==> config.mk <==
export PLATFORM = asap7
export DESIGN_NAME = gb_host_bridge
export DESIGN_NICKNAME = d
export VERILOG_FILES = /design/src/rtl/gb_host_bridge.sv
export SDC_FILE = /design/constraint.sdc
export NUM_CORES = 1
export LEC_CHECK = 0
export BUFFER_PORTS_ARGS = -buffer_cell BUFx2_ASAP7_75t_R
export CORE_ASPECT_RATIO = 0.9
export CORE_MARGIN = 1
export CORE_UTILIZATION = 55
export CORNER = TC
export DETAILED_ROUTE_END_ITERATION = 16
export GPL_TIMING_DRIVEN = 0
export PLACE_DENSITY = 0.86
export REMOVE_ABC_BUFFERS = 1
export SLEW_MARGIN = 20
export SYNTH_ARGS = -nofsm -noshare
export SYNTH_HDL_FRONTEND = slang
export SYNTH_SLANG_ARGS = --single-unit
==> constraint.sdc <==
# times in ps, capacitances in fF
create_clock -name clk -period 650 [get_ports clk]
set_clock_uncertainty 5 [all_clocks]
set_input_delay 130 -clock clk [delete_from_list [all_inputs] [get_ports clk]]
set_output_delay 130 -clock clk [all_outputs]
set_load 2 [all_outputs]
==> src/rtl/gb_host_bridge.sv <==
// gb_host_bridge
//   Host-side ghostbus master. Turns a valid/ready command stream into a
//   single-cycle ghostbus transaction. Writes produce one `we` strobe and an
//   immediate ack. Reads hold `addr` and capture `dout` after RD_LAT cycles.
//   Every command gets exactly one response on a valid/ready response stream.
//
// Ports
//   clk, rst                  bus clock (rising edge); async active-high reset
//   cmd_valid/ready           command handshake (cmd_ready is registered)
//   cmd_we/addr/wdata         command fields, sampled only in the accept cycle
//   rsp_valid/ready           response handshake
//   rsp_we/rdata              response fields (rdata = 0 for write acks)
//   addr/din/we               ghostbus drive
//   dout                      ghostbus shared read-back
//   busy                      FSM not in IDLE
module gb_host_bridge #(
    parameter int AW     = 24,
    parameter int DW     = 32,
    parameter int RD_LAT = 2
) (
    input  logic          clk,
    input  logic          rst,
    input  logic          cmd_valid,
    output logic          cmd_ready,
    input  logic          cmd_we,
    input  logic [AW-1:0] cmd_addr,
    input  logic [DW-1:0] cmd_wdata,
    output logic          rsp_valid,
    input  logic          rsp_ready,
    output logic          rsp_we,
    output logic [DW-1:0] rsp_rdata,
    output logic [AW-1:0] addr,
    output logic [DW-1:0] din,
    output logic          we,
    input  logic [DW-1:0] dout,
    output logic          busy
);

    generate
        if (RD_LAT < 1 || RD_LAT > 15) begin : g_bad_rd_lat
            $error("gb_host_bridge: RD_LAT must be in 1..15");
        end
    endgenerate

    localparam logic [3:0] LAT = 4'(RD_LAT);

    typedef enum logic [1:0] {IDLE, WSTB, RWAIT, RESP} state_t;

    state_t     state, state_nxt;
    logic [3:0] cnt;
    logic       accept;

    assign accept = cmd_valid & cmd_ready;

    // Both strobes decode straight from the state register, so the async
    // reset drops them at once with no clock edge needed.
    assign we   = (state == WSTB);
    assign busy = (state != IDLE);

    always_ff @(posedge clk or posedge rst) begin
        if (rst) state <= IDLE;
        else     state <= state_nxt;
    end

    always_comb begin
        state_nxt = state;
        case (state)
            IDLE:    if (accept)     state_nxt = cmd_we ? WSTB : RWAIT;
            WSTB:                    state_nxt = RESP;
            RWAIT:   if (cnt == 4'd0) state_nxt = RESP;
            RESP:    if (rsp_ready)  state_nxt = IDLE;
            default:                 state_nxt = IDLE;
        endcase
    end

    always_ff @(posedge clk or posedge rst) begin
        if (rst) begin
            cmd_ready <= 1'b0;
            rsp_valid <= 1'b0;
            rsp_we    <= 1'b0;
            rsp_rdata <= '0;
            addr      <= '0;
            din       <= '0;
            cnt       <= 4'd0;
        end else begin
            case (state)
                IDLE: begin
                    if (accept) begin
                        addr      <= cmd_addr;
                        if (cmd_we) din <= cmd_wdata;  // reads leave din quiet
                        rsp_we    <= cmd_we;
                        cmd_ready <= 1'b0;
                        cnt       <= LAT;
                    end else begin
                        // Also the first edge after reset release.
                        cmd_ready <= 1'b1;
                    end
                end
                WSTB: begin
                    rsp_rdata <= '0;
                    rsp_valid <= 1'b1;
                end
                RWAIT: begin
                    // addr first drove the bus in the cycle cnt == LAT; dout
                    // is valid once cnt has counted down to zero.
                    if (cnt == 4'd0) begin
                        rsp_rdata <= dout;
                        rsp_valid <= 1'b1;
                    end else begin
                        cnt <= cnt - 4'd1;
                    end
                end
                RESP: begin
                    if (rsp_ready) begin
                        rsp_valid <= 1'b0;
                        cmd_ready <= 1'b1;
                    end
                end
                default: ;
            endcase
        end
    end

endmodule

==> asap7_excerpts/config.mk <==
# Some lines of asap7/config.mk
# The design's config.mk overrides what is set with ?=.
export DONT_USE_CELLS          = *x1p*_ASAP7* *xp*_ASAP7*
export DONT_USE_CELLS          += SDF* ICG*
export PLACE_DENSITY ?= 0.60
export MIN_ROUTING_LAYER       ?= M2
export MIN_CLK_ROUTING_LAYER   ?= M4
export MAX_ROUTING_LAYER       ?= M7
==> asap7_excerpts/tech.lef <==
# Some lines of asap7/lef/asap7_tech_1x_201209.lef
LAYER M1
  TYPE ROUTING ;
  DIRECTION VERTICAL ;
  PITCH 0.036 ;
  WIDTH 0.018 ;
END M1
LAYER M2
  TYPE ROUTING ;
  DIRECTION HORIZONTAL ;
  WIDTH 0.018 ;
  PITCH 0.045 0.036 ;
END M2
LAYER M3
  TYPE ROUTING ;
  DIRECTION VERTICAL ;
  PITCH 0.036 ;
  WIDTH 0.018 ;
END M3
LAYER M4
  TYPE ROUTING ;
  DIRECTION HORIZONTAL ;
  PITCH 0.048 ;
  WIDTH 0.024 ;
END M4
LAYER M5
  TYPE ROUTING ;
  DIRECTION VERTICAL ;
  PITCH 0.048 ;
  WIDTH 0.024 ;
END M5
LAYER M6
  TYPE ROUTING ;
  DIRECTION HORIZONTAL ;
  PITCH 0.064 ;
  WIDTH 0.032 ;
END M6
LAYER M7
  TYPE ROUTING ;
  DIRECTION VERTICAL ;
  PITCH 0.064 ;
  WIDTH 0.032 ;
  TYPE ROUTING ;
  DIRECTION VERTICAL ;
END M7
# Some lines of asap7/lef/asap7sc7p5t_28_R_1x_220121a.lef
SITE asap7sc7p5t
  CLASS CORE ;
  SIZE 0.054 BY 0.270 ;
END asap7sc7p5t
==> asap7_excerpts/setRC.tcl <==
# Some lines of asap7/setRC.tcl
# kohm/um and fF/um, for estimates until the routed wires are extracted.
set_layer_rc -layer M2 -resistance 4.62311E-02 -capacitance 1.84542E-01
set_layer_rc -layer M3 -resistance 3.63251E-02 -capacitance 1.53955E-01
set_layer_rc -layer M4 -resistance 2.03083E-02 -capacitance 1.89434E-01
set_layer_rc -layer M5 -resistance 1.93005E-02 -capacitance 1.71593E-01
set_layer_rc -layer M6 -resistance 1.18619E-02 -capacitance 1.76146E-01
set_layer_rc -layer M7 -resistance 1.25311E-02 -capacitance 1.47030E-01
set_wire_rc -signal -resistance 3.23151E-02 -capacitance 1.73323E-01
set_wire_rc -clock -resistance 5.13971E-02 -capacitance 1.44549E-01
==> asap7_excerpts/cells.lib <==
/* Excerpt of the cell library that the flow read, with its values unchanged. Cells: for some kinds
   of gate, the type with the most instances after synthesis of the first run. Some cells of the
   worst setup path after layout of the first run are included. Some of that path's arcs have their
   delay table, with only the index points near the path's slews and loads. The other tables are
   samples, cut to their first index points. Units and nominal conditions, the same in each file,
   are given once. Other cells, attributes and tables are omitted. */
/* asap7/lib/NLDM/asap7sc7p5t_INVBUF_RVT_TT_nldm_220122.lib.gz */
library (asap7sc7p5t_INVBUF_RVT_TT_nldm_211120) {
  delay_model : table_lookup;
  capacitive_load_unit (1,ff);
  leakage_power_unit : "1pW";
  time_unit : "1ps";
  voltage_unit : "1V";
  nom_temperature : 25;
  nom_voltage : 0.7;
  operating_conditions (PVT_0P7V_25C) {
    process : 1;
    temperature : 25;
    voltage : 0.7;
  }
  lu_table_template (delay_template_7x7_x1) {
    variable_1 : input_net_transition;
    variable_2 : total_output_net_capacitance;
  }
  cell (BUFx2_ASAP7_75t_R) {
    area : 0.0729;
    pin (Y) {
      direction : output;
      function : "A";
      max_capacitance : 92.16;
      timing () {
        related_pin : "A";
        timing_sense : positive_unate;
        timing_type : combinational;
        cell_rise (delay_template_7x7_x1) {
          index_1 ("160, 320");
          index_2 ("1.44, 2.88");
          values ( \
            "44.65, 48.4698", \
            "56.8816, 61.3067" \
          );
        }
      }
    }
    pin (A) {
      direction : input;
      capacitance : 0.534279;
    }
  }
  cell (INVx1_ASAP7_75t_R) {
    area : 0.04374;
    leakage_power () {
      value : 51.1588;
    }
    pin (Y) {
      direction : output;
      function : "!A";
      max_capacitance : 46.08;
      timing () {
        related_pin : "A";
        timing_sense : negative_unate;
        timing_type : combinational;
        cell_rise (delay_template_7x7_x1) {
          index_1 ("80, 160, 320");
          index_2 ("1.44, 2.88");
          values ( \
            "28.1233, 38.7407", \
            "38.3047, 53.061", \
            "52.0426, 72.259" \
          );
        }
      }
    }
    pin (A) {
      direction : input;
      capacitance : 0.619928;
    }
  }
}
/* asap7/lib/NLDM/asap7sc7p5t_OA_RVT_TT_nldm_211120.lib.gz */
library (asap7sc7p5t_OA_RVT_TT_nldm_211120) {
  cell (OA21x2_ASAP7_75t_R) {
    area : 0.10206;
    leakage_power () {
      value : 177.822;
    }
    pin (Y) {
      direction : output;
      function : "(A1 * B) + (A2 * B)";
      max_capacitance : 92.16;
    }
    pin (A1) {
      direction : input;
      capacitance : 0.554684;
    }
    pin (A2) {
      direction : input;
      capacitance : 0.584891;
    }
    pin (B) {
      direction : input;
      capacitance : 0.572654;
    }
  }
}
/* asap7/lib/NLDM/asap7sc7p5t_SEQ_RVT_TT_nldm_220123.lib */
library (asap7sc7p5t_SEQ_RVT_TT_nldm_220123) {
  lu_table_template (delay_template_7x7) {
    variable_1 : input_net_transition;
    variable_2 : total_output_net_capacitance;
  }
  power_lut_template (passive_power_template_7x1) {
    variable_1 : input_transition_time;
  }
  cell (DFFASRHQNx1_ASAP7_75t_R) {
    area : 0.37908;
    leakage_power () {
      value : 288.555;
    }
    pin (QN) {
      direction : output;
      function : "IQN";
      max_capacitance : 46.08;
      timing () {
        related_pin : "CLK";
        timing_sense : non_unate;
        timing_type : rising_edge;
        cell_fall (delay_template_7x7) {
          index_1 ("20, 40");
          index_2 ("2.88, 5.76, 11.52");
          values ( \
            "72.3062, 85.7377, 107.359", \
            "77.9739, 91.4094, 113.046" \
          );
        }
      }
    }
    pin (CLK) {
      direction : input;
      capacitance : 0.462899;
      internal_power () {
        when : "(!D * !RESETN * !SETN * !QN)";
        rise_power (passive_power_template_7x1) {
          index_1 ("5, 10");
          values ( \
            "0.267014, 0.264108" \
          );
        }
      }
    }
    pin (D) {
      direction : input;
      capacitance : 0.561679;
    }
    pin (RESETN) {
      direction : input;
      capacitance : 0.73979;
    }
    pin (SETN) {
      direction : input;
      capacitance : 1.07945;
    }
    ff (IQN,IQNN) {
      clear : "!SETN";
      clocked_on : "CLK";
      next_state : "!D";
      preset : "!RESETN";
    }
  }
}
/* asap7/lib/NLDM/asap7sc7p5t_SIMPLE_RVT_TT_nldm_211120.lib.gz */
library (asap7sc7p5t_SIMPLE_RVT_TT_nldm_211120) {
  lu_table_template (delay_template_7x7_x1) {
    variable_1 : input_net_transition;
    variable_2 : total_output_net_capacitance;
  }
  cell (AND2x2_ASAP7_75t_R) {
    area : 0.08748;
    pin (Y) {
      direction : output;
      function : "(A * B)";
      max_capacitance : 92.16;
      timing () {
        related_pin : "A";
        timing_sense : positive_unate;
        timing_type : combinational;
        cell_rise (delay_template_7x7_x1) {
          index_1 ("40, 80, 160");
          index_2 ("11.52, 23.04, 46.08, 92.16");
          values ( \
            "48.8393, 71.7961, 117.465, 208.665", \
            "54.6231, 77.6868, 123.309, 214.527", \
            "62.3047, 85.3801, 131.204, 222.435" \
          );
        }
      }
    }
    pin (A) {
      direction : input;
      capacitance : 0.483326;
    }
    pin (B) {
      direction : input;
      capacitance : 0.526322;
    }
  }
  cell (NAND2x1_ASAP7_75t_R) {
    area : 0.08748;
    leakage_power () {
      value : 91.2355;
    }
    pin (Y) {
      direction : output;
      function : "(!A) + (!B)";
      max_capacitance : 46.08;
    }
    pin (A) {
      direction : input;
      capacitance : 0.990183;
    }
    pin (B) {
      direction : input;
      capacitance : 0.990331;
    }
  }
}
Yosys cells after proc, flatten, opt, wreduce, memory -nomap -nowiden:

Index checks and enable logic that the tools add are counted.

* bits of input ports: 93
* word-level logic and storage cells: 47
* register bits: 97
* output and inout bits: 93

* equality and inequality tests: 7
* bitwise logic cells: 1
* reductions and logical operators: 14
* add/sub/neg operators: 1
* mux-type cells: 16

Operators with widths (count)
* $pmux 32 s2: 1
* $mux 32: 1
* $reduce_and 3->1: 4
* $mux 2: 4
* $mux 4: 2
* $ne 2x2->1 const B: 4
* $pmux 2 s4: 1
* $pmux 4 s2: 1
* $reduce_bool 2->1: 4
* $reduce_and 2->1: 3
* $eq 2x2->1 const B: 2
* $logic_not 4->1: 1
* $mux 1: 4
* $sub 4x1->4 const B: 1
* $pmux 1 s3: 1
* $reduce_bool 3->1: 1
* $eq 2x1->1 const B: 1
* $logic_not 2->1: 1
* $pmux 1 s2: 1
* $and 1x1->1: 1

Longest topological paths before layout:

Gate-level depths: netlist of the first run.

* word-level depth: 3
* depth in mapped cells: 7
* gate-level depth less buffers: 4

Worst setup path after synthesis of the first run:

No wires, ideal clock.

* path kind: flip-flop to output port
* start point: register state[0]
* end point: output port we
* stages on the path, launching flop included: 5
* setup slack: 345.7 ps
* data required time: 515.0 ps
* arrival time: 169.3 ps
* cells stage by stage: DFFASRHQNx1 > BUFx6f > INVx1 > AND2x2 > BUFx3

* cells in the longest elaborated chain, start to end: 1

Ends and longest elaborated chain
* start: declaration: line 49 `state_t state, state_nxt;`
* start signal: assignment: line 62 `else state <= state_nxt;`
* $eq 2x1->1: line 57 `assign we = (state == WSTB);`
* end: declaration: line 34 `output logic we,`

Every way passes these cells.

Worst setup path after layout of the first run:

Same ends and word-level chain as after synthesis.

Cells and area after synthesis of the first run, for the excerpt's cell types:

Cells by type
* INVx1: count 102, total area 4.461 um^2
* DFFASRHQNx1: count 97, total area 36.771 um^2
* OA21x2: count 89, total area 9.083 um^2
* NAND2x1: count 34, total area 2.974 um^2
* BUFx2: count 6, total area 0.437 um^2
* AND2x2: count 2, total area 0.175 um^2
* other types (20): count 102, total area 11.343 um^2
* all cells: count 432, total area 65.246 um^2

Cell delays on the worst setup path of the routed design of the first run:

With extracted wires. A load is pins plus wire; the timer also models wire resistance, so a delay can differ from the table's value at that load.

* path kind: flip-flop to output port
* clock arrival at the launching flip-flop: 63.9 ps

Arc by arc
* DFFASRHQNx1: arc CLK -> QN, edges rise -> fall, input wire delay 0.0 ps, slew at the input 25.5 ps, fanout 10, load 11.14 fF, arc delay 106.2 ps
* INVx1: arc A -> Y, edges fall -> rise, input wire delay 2.2 ps, slew at the input 95.9 ps, fanout 4, load 2.80 fF, arc delay 40.9 ps
* AND2x2: arc A -> Y, edges rise -> rise, input wire delay 0.1 ps, slew at the input 47.9 ps, fanout 34, load 36.67 fF, arc delay 92.8 ps
* BUFx2: arc A -> Y, edges rise -> rise, input wire delay 11.2 ps, slew at the input 183.7 ps, fanout 1, load 2.15 fF, arc delay 48.3 ps

* arrival time: 365.7 ps
* data required time: 515.0 ps
* setup slack: 149.3 ps

==> impl_metrics.ini, run 1 <==
[power]
power_frac_clock_pct = 10.4
p_comb_share_pct = 49.9
p_sw_share_pct = 36.0
power_density_nw_per_um2 = 10500
power.share.sequential_pct = 39.6
internal_power_mw = 0.579
p_sw_mw = 0.327
power.total_mw = 0.906
power_leakage_nw = 61.8
irDropWorstVdd_mv = 3.13

[drt]
drt_wl_total_um = 1340
drc = 0
wl_m3_um = 633
vias = 4738
wl_per_cell_um = 1.69
vias_per_cell = 5.99
antenna_left = 0
m4WireLength_um = 156
drtPass1Iterations = 3
drt_iter0_markers = 97
drt-m2-wl_um = 420

[synthesis]
ys_ff_latch = 97
ys_seq_area_share_pct = 56.4
synth_flop_cell = DFFASRHQNx1
synth_cells = 432
yosysTopAreaCellShare_pct = 56.4
synthArstFlopShare_pct = 100
avgSynthCellArea_um2 = 0.151
yosysTopAreaCell = DFFASRHQNx1
syn_area_um2 = 65.2
ys_warn_count = 1
yosysMostFrequentCell = INVx1
synth_common_cells = INVx1, DFFASRHQNx1, OA21x2
ys_types = 26
synth.area.top_cells = DFFASRHQNx1, OA21x2, INVx1

[timing]
hold_ws_ps = 57.0
slew_violations = 0
setup-tns-final_ps = 0
setup_viol = 0
rsz0062_at_grt = no
finalWorstSetupSlack_ps = 149
clock.fmax_ghz = 2.00
tightest_slew_ps = 191
hold_viol_final = 0
fin_crit_ps = 501
layout_worst_path_cycle_share_pct = 77.0
max-slew-margin-rel_pct = 40.3

[cts]
postCtsSetupBuffers = 0
clockBufferDepth = 2
clock_latency_ps = 65
cts_buffers = 9
clock_tree.root_cell = BUFx4
cts_tree = built
hold_buffers = 0
cts_resized = 0
cts.reportedPaths.clkPinSlew_ps = 26
cts_num_sinks = 97
htreeDepth = 3

[setup_path]
cp.arrival_ps = 366
crit_path_end_kind = primary output
cp_cell_sequence = INVx1 -> AND2x2 -> BUFx2
crit_buf_inv = 2
critPathSlowestCell = DFFASRHQNx1
critical_path_required_ps = 515
cp_slowest_stage_delay_ps = 106
path_class = reg -> out
worst-path-max-fanout = 34
crit_family = flip-flops
start_kind = flip-flop

[job]
maxCapViolations = 0

[floorplanning]
coreArea_um2 = 114
num_rows = 37
start_util_pct = 57.1
die_area_um2 = 166
die_w_um = 13.5
pin_count = 186
dieHeight_um = 12.3

[final_layout]
stdcell_count = 791
drive_gt1_share_pct = 46.6
antenna_cells = 0
num-nets-final = 805
syn_to_final_growth_pct = 32.1

[placement]
gp_congestion = 0.560
pre_cts_ws_ps = 186
place_hpwl_um = 1070
numPortBuffers = 185
placedCellCount = 775

[hold_path]
hold_path.class = reg -> reg

[grt]
globalRouteTotalUtil_pct = 10.2
grt_pass1_wl_um = 2160
grt_max_degree = 39
grt_pass1_vias = 4664
grt-ovfl-total = 0

[outcome]
outcome = completed
==> final cells by class <==
type | count | area [µm²]
Inverter | 103 | 4.55
Clock buffer | 14 | 1.49
Sequential cell | 97 | 36.8
Clock inverter | 2 | 0.146
Fill cell | 582 | 28.2
Tie cell | 97 | 4.24
Multi-Input combinational cell | 208 | 21.1
Timing Repair Buffer | 196 | 15.8
Tap cell | 74 | 2.16
==> registers in the layout, indices dropped and copies added (netlist names) <==
name and count:
rsp_we 1, rsp_valid 1, state 2, cnt 4, din 32, addr 24
cmd_ready 1, rsp_rdata 32
==> worst paths after layout <==
| check | from | end | slack, ps | depth (start not counted) |
|---|---|---|---|---|
| max | state[0] | we | 149 | 3 |
| min | cnt[3] | cnt[3] | 57 | 1 |
| max reg2reg | state[0] | addr[9] | 214 | 4 |
| min reg2reg | cnt[3] | cnt[3] | 57 | 1 |
| max in group asynchronous | rst | rsp_rdata[16] | 473 | 3 |
| min in group asynchronous | rst | din[29] | 78 | 2 |
==> layout by cell type (no fill, tap or decap), drive strengths merged <==
cell type | netlist | routed
BUF | 23 | 210
INV | 103 | 105
DFFASRHQN | 97 | 97
TIEHI | 1 | 97
OA21 | 89 | 89
NAND2 | 35 | 35
OAI21 | 32 | 32
OR2 | 24 | 24
AND3 | 7 | 7
OR3 | 4 | 4
OA211 | 3 | 3
AO32 | 2 | 2
AND4 | 2 | 2
AND2 | 2 | 2
AO21 | 2 | 2
AOI21 | 2 | 2
NAND3 | 1 | 1
AO221 | 1 | 1
AOI211 | 1 | 1
OR4 | 1 | 1
==> stage by stage <==
stage	area (µm²)	util, %
2_1_floorplan	66.6	-
4_1_cts	86.2	75.4
3_3_place_gp	82.3	71.9
5_1_grt	86.2	75.4
3_5_place_dp	84.6	73.9
6_report	86.2	75.4
==> routing by layer <==
layer	up-vias	part of all wire [%]	global-route usage, %
M7	-	0	0
M6	0	0	0
M5	0	9.6	6.03
M4	125	12	4.66
M3	351	47	20.3
M2	2468	31	19.7
M1	1794	-	-
==> cells by family after synthesis <==
family	share of synthesized area [%]
buffers and inverters	11.3
AOI/OAI and AO/OA	21.7
and+or+nand+nor	10.7
other	0.0670
DFF	56.4
==> power by group through the flow <==
stage / sequential (mW) / combinational (mW) / clock, mW
final: 0.359 / 0.452 / 0.0947
after global routing: 0.364 / 0.475 / 0.103
after CTS: 0.359 / 0.456 / 0.0965
after detailed placement: 0.365 / 0.454 / 0
after global placement: 0.363 / 0.444 / 0
after floorplan: 0.358 / 0.324 / 0
Note: power is estimated with default switching activity, not from simulation.
==> run 2, diff against run 1 <==
Settings changed: ABC_AREA from default to 1, CORE_UTILIZATION 55 to 47, PLACE_DENSITY 0.86 to 0.77.
Clock period 650 ps to 450 ps, I/O delays scaled along.
==> impl_metrics.ini, run 2 <==
[power]
power.share.sequential_pct = 36.9
power_density_nw_per_um2 = 14000
internal_power_mw = 0.744
irDropWorstVdd_mv = 5.55
power_leakage_nw = 63.0
p_sw_mw = 0.560
power.total_mw = 1.30
power_frac_clock_pct = 11.0
p_sw_share_pct = 42.9
p_comb_share_pct = 52.0

[synthesis]
yosysTopAreaCellShare_pct = 52.2
syn_area_um2 = 70.5
synth_cells = 478
synth_common_cells = INVx1, DFFASRHQNx1, OAI21x1
ys_warn_count = 1
avgSynthCellArea_um2 = 0.147
yosysMostFrequentCell = INVx1
yosysTopAreaCell = DFFASRHQNx1
synth.area.top_cells = DFFASRHQNx1, OAI21x1, INVx1
ys_ff_latch = 97
synthArstFlopShare_pct = 100
synth_flop_cell = DFFASRHQNx1
ys_types = 22
ys_seq_area_share_pct = 52.2

[timing]
fin_crit_ps = 389
rsz0062_at_grt = no
layout_worst_path_cycle_share_pct = 86.4
max-slew-margin-rel_pct = 22.6
clock.fmax_ghz = 2.57
setup_viol = 0
tightest_slew_ps = 248
hold_viol_final = 0
slew_violations = 0

[grt]
grt-ovfl-total = 0
grt_max_degree = 51
grt_pass1_vias = 4770
grt_pass1_wl_um = 2260
globalRouteTotalUtil_pct = 8.58

[floorplanning]
pin_count = 186
start_util_pct = 48.4
coreArea_um2 = 146
num_rows = 42
die_w_um = 14.9
dieHeight_um = 13.6
die_area_um2 = 203

[cts]
clock_latency_ps = 66
clock_tree.root_cell = BUFx4
hold_buffers = 0
cts_num_sinks = 97
cts_resized = 0
htreeDepth = 3
postCtsSetupBuffers = 0
cts_buffers = 9
cts_tree = built
cts.reportedPaths.clkPinSlew_ps = 29
clockBufferDepth = 2

[setup_path]
path_common_cell = INVx1
cp_cell_sequence = INVx1 -> NOR2x2 -> OAI21x1 -> NAND2x1 -> INVx1 -> AOI21x1
crit_buf_inv = 2
cp_slowest_stage_delay_ps = 96
crit_family = simple AND/OR/NAND/NOR gates
reg2regPathDepth = 6
cp.depth = 6
critPathSlowestCell = NOR2x2
path_class = reg -> reg
crit_path_end_kind = flip-flop
worst-path-max-fanout = 37
cp.arrival_ps = 430
start_kind = flip-flop
critical_path_required_ps = 492

[drt]
drtPass1Iterations = 4
vias_per_cell = 5.71
wl_per_cell_um = 1.62
antenna_left = 0
drc = 0
drt_iter0_markers = 91
drt_wl_total_um = 1370
vias = 4838

[final_layout]
fillers = 738
reg_top3 = din: 32 flops, rsp_rdata: 32 flops, addr: 24 flops
fin_util_pct = 63.8
drive_gt1_share_pct = 31.1
multi_input_area_um2 = 24.9
regArea_um2 = 36.8
final_common_cell = BUFx2
syn_to_final_growth_pct = 31.9
antenna_cells = 0
most-common-layout-cells = BUFx2, INVx1, DFFASRHQNx1, TIEHIx1, OAI21x1
num-nets-final = 851

[job]
maxCapViolations = 0

[outcome]
outcome = completed

[hold_path]
hold_path.class = in -> async

[placement]
gp_congestion = 0.564
place_hpwl_um = 1090
numPortBuffers = 185
run 2: cell count changes after synthesis, moves of 12 or more:
cell,before,now
AO21x1,2,26
OAI21x1,32,69
INVx1,102,135
NOR2x1,0,29
OR2x2,24,1
NAND2x2,1,13
NAND3x1,0,35
OA21x2,89,2
run 2: stage by stage:
stage | hold slack [ps] | cells | setup WS, ps | instance area, µm² | setup TNS (ps)
after floorplan | 50.0 | 549 | -72.3 | 71.9 | -1915
after global placement | 51.1 | 818 | -123 | 87.8 | -5123
after detailed placement | 51.4 | 829 | 49.3 | 90.7 | 0
after CTS | 23.2 | 845 | 54.5 | 92.3 | 0
after global routing | 21.7 | 847 | 44.0 | 93.0 | 0
final | 25.4 | 847 | 61.2 | 93.0 | 0
run 2: cells by family (layout without fill, tap and decap cells):
| family | after synthesis | count (layout) | share of synthesized area, % |
|---|---|---|---|
| buffers and inverters | 161 | 350 | 12.4 |
| AND/OR/NAND/NOR | 116 | 116 | 19.3 |
| AO/OA/AOI/OAI | 103 | 103 | 16.1 |
| flip-flops | 97 | 97 | 52.2 |
| other | 1 | 97 | 0.0620 |
run 2: worst reg2reg max path, stage by stage, from the launching register on:
cell         delay [ps]
DFFASRHQNx1          88
INVx1                26
NOR2x2               96
OAI21x1              74
NAND2x1              48
INVx1                18
AOI21x1              14
run 2: path summary, 6_finish.rpt:
path | start | to | slack (ps)
setup / recovery | state[0] | cnt[1] | 61
setup reg to reg | state[0] | cnt[1] | 61
min in group clk | cmd_wdata[19] | din[19] | 31
hold / removal | rst | addr[3] | 25
hold reg to reg | rsp_rdata[2] | rsp_rdata[2] | 50
max in group asynchronous | rst | din[8] | 334
run 2: area by class of cell:
type | instances | area share, %
sequential | 97 | 39.6
tap | 84 | 2.63
multi-input combinational | 219 | 26.8
timing repair buffer | 198 | 18.2
inverter | 136 | 6.46
clock buffer | 11 | 1.29
clock inverter | 5 | 0.502
tie | 97 | 4.56
run 2: power by group through the flow:
stage | combinational (mW) | clock, mW | sequential [mW]
CTS | 0.678 | 0.147 | 0.482
global placement | 0.641 | 0 | 0.489
detailed placement | 0.676 | 0 | 0.491
global route | 0.716 | 0.154 | 0.490
finish | 0.678 | 0.144 | 0.481
floorplan | 0.463 | 0 | 0.483
run 2: routing by layer:
metal / up-vias / GRT usage [%] / wire length, µm
M7: - / 0 / 0
M4: 108 / 4.24 / 171
M3: 313 / 14.8 / 587
M1: 1879 / - / -
M6: 0 / 0 / 0
M2: 2538 / 19.4 / 504
M5: 0 / 4.42 / 108
==> run 3, diff against run 2 <==
Settings changed: PLACE_DENSITY 0.77 to 0.78.
==> impl_metrics.ini, run 3 (synthesis gave the netlist of run 2 again) <==
[power]
irDropWorstVdd_mv = 4.86
power_leakage_nw = 62.9
power.total_mw = 1.32
power_density_nw_per_um2 = 14200

[cts]
cts_resized = 0
cts.reportedPaths.clkPinSlew_ps = 27
clock_tree.root_cell = BUFx4
cts_tree = built
cts_num_sinks = 97
hold_buffers = 0
cts_buffers = 9
htreeDepth = 3
clockBufferDepth = 2
clock_latency_ps = 66
postCtsSetupBuffers = 0

[timing]
setup_viol = 0
finalWorstSetupSlack_ps = 64.3
rsz0062_at_grt = no
fin_crit_ps = 386
slew_violations = 0
tightest_slew_ps = 241
hold_viol_final = 0
layout_worst_path_cycle_share_pct = 85.7
setup-tns-final_ps = 0
clock.fmax_ghz = 2.59
max-slew-margin-rel_pct = 24.8

[setup_path]
critPathSlowestCell = NOR2x2
crit_buf_inv = 2
path_common_cell = INVx1
cp_slowest_stage_delay_ps = 101
startpoint = state[0]
cp_cell_sequence = INVx1 -> NOR2x2 -> OAI21x1 -> NAND2x1 -> INVx1 -> AOI21x1
cp.arrival_ps = 428
worst-path-max-fanout = 37
crit_family = simple AND/OR/NAND/NOR gates
cp.depth = 6
reg2regPathDepth = 6
path_class = reg -> reg
start_kind = flip-flop
critical_path_required_ps = 493
crit_path_end_kind = flip-flop
r2r_start = state[0]

[floorplanning]
pin_count = 186
start_util_pct = 48.4
die_w_um = 14.9
coreArea_um2 = 146
num_rows = 42
die_area_um2 = 203
dieHeight_um = 13.6

[drt]
vias_per_cell = 5.77
drc = 0
drt_iter0_markers = 102
drt-m2-wl_um = 489
wl_m3_um = 615
drtPass1Iterations = 3
wl_per_cell_um = 1.64
drt_wl_total_um = 1390
vias = 4891
m4WireLength_um = 199
antenna_left = 0

[final_layout]
num-nets-final = 851
fin_util_pct = 63.9
fillers = 737
reg_top3 = din: 32 flops, rsp_rdata: 32 flops, addr: 24 flops
multi_input_area_um2 = 24.9
final_common_cell = BUFx2
most-common-layout-cells = BUFx2, INVx1, DFFASRHQNx1, TIEHIx1, OAI21x1
drive_gt1_share_pct = 31.1
syn_to_final_growth_pct = 32.1
antenna_cells = 0
regArea_um2 = 36.8
stdcell_count = 847

[grt]
grt-ovfl-total = 0
grt_pass1_wl_um = 2230
globalRouteTotalUtil_pct = 8.53
grt_pass1_vias = 4770
grt_max_degree = 51

[outcome]
outcome = completed

[placement]
numPortBuffers = 185
place_hpwl_um = 1130
placedCellCount = 829
pre_cts_ws_ps = -4.37
gp_congestion = 0.563

[job]
maxCapViolations = 0

[hold_path]
hold_path.class = in -> async
run 3: cell types whose count changed in the layout (fill, tap and decap cells not counted), sizes merged:
cell  previous run  this run
INV            141       138
BUF            209       212
run 3: path summary, 6_finish.rpt:
kind	end	slack, ps
setup reg to reg	cnt[1]	64
hold / removal	rsp_rdata[10]	27
min in group clk	din[26]	33
hold reg to reg	rsp_rdata[14]	50
max in group asynchronous	din[4]	331
setup / recovery	cnt[1]	64
run 3: through the flow:
step | hold slack, ps | instance area, µm²
final | 26.9 | 93.1
after global routing | 22.3 | 93.1
after CTS | 24.9 | 92.5
after detailed placement | 51.7 | 90.5
after global placement | 51.1 | 87.8
after floorplan | 50.0 | 71.9
run 3: area by class of cell:
cell class                      instances  share of cell area, %
Multi-Input combinational cell        219                   26.8
Clock buffer                           14                   1.91
Inverter                              136                   6.45
Tie cell                               97                   4.56
Tap cell                               84                   2.63
Sequential cell                        97                   39.5
Clock inverter                          2                  0.204
Timing Repair Buffer                  198                   18.0
run 3: power by group:
part	switching [mW]	internal, mW
clock network	0.0833	0.0760
registers	0.0788	0.404
logic	0.392	0.286
run 3: metal layers:
| metal | track usage (%) | up-vias | share of wire, % |
|---|---|---|---|
| M7 | 0 | - | 0 |
| M4 | 5.39 | 105 | 14 |
| M3 | 15.7 | 335 | 44 |
| M6 | 0 | 0 | 0 |
| M1 | - | 1879 | - |
| M2 | 18.0 | 2572 | 35 |
| M5 | 3.24 | 0 | 6.2 |
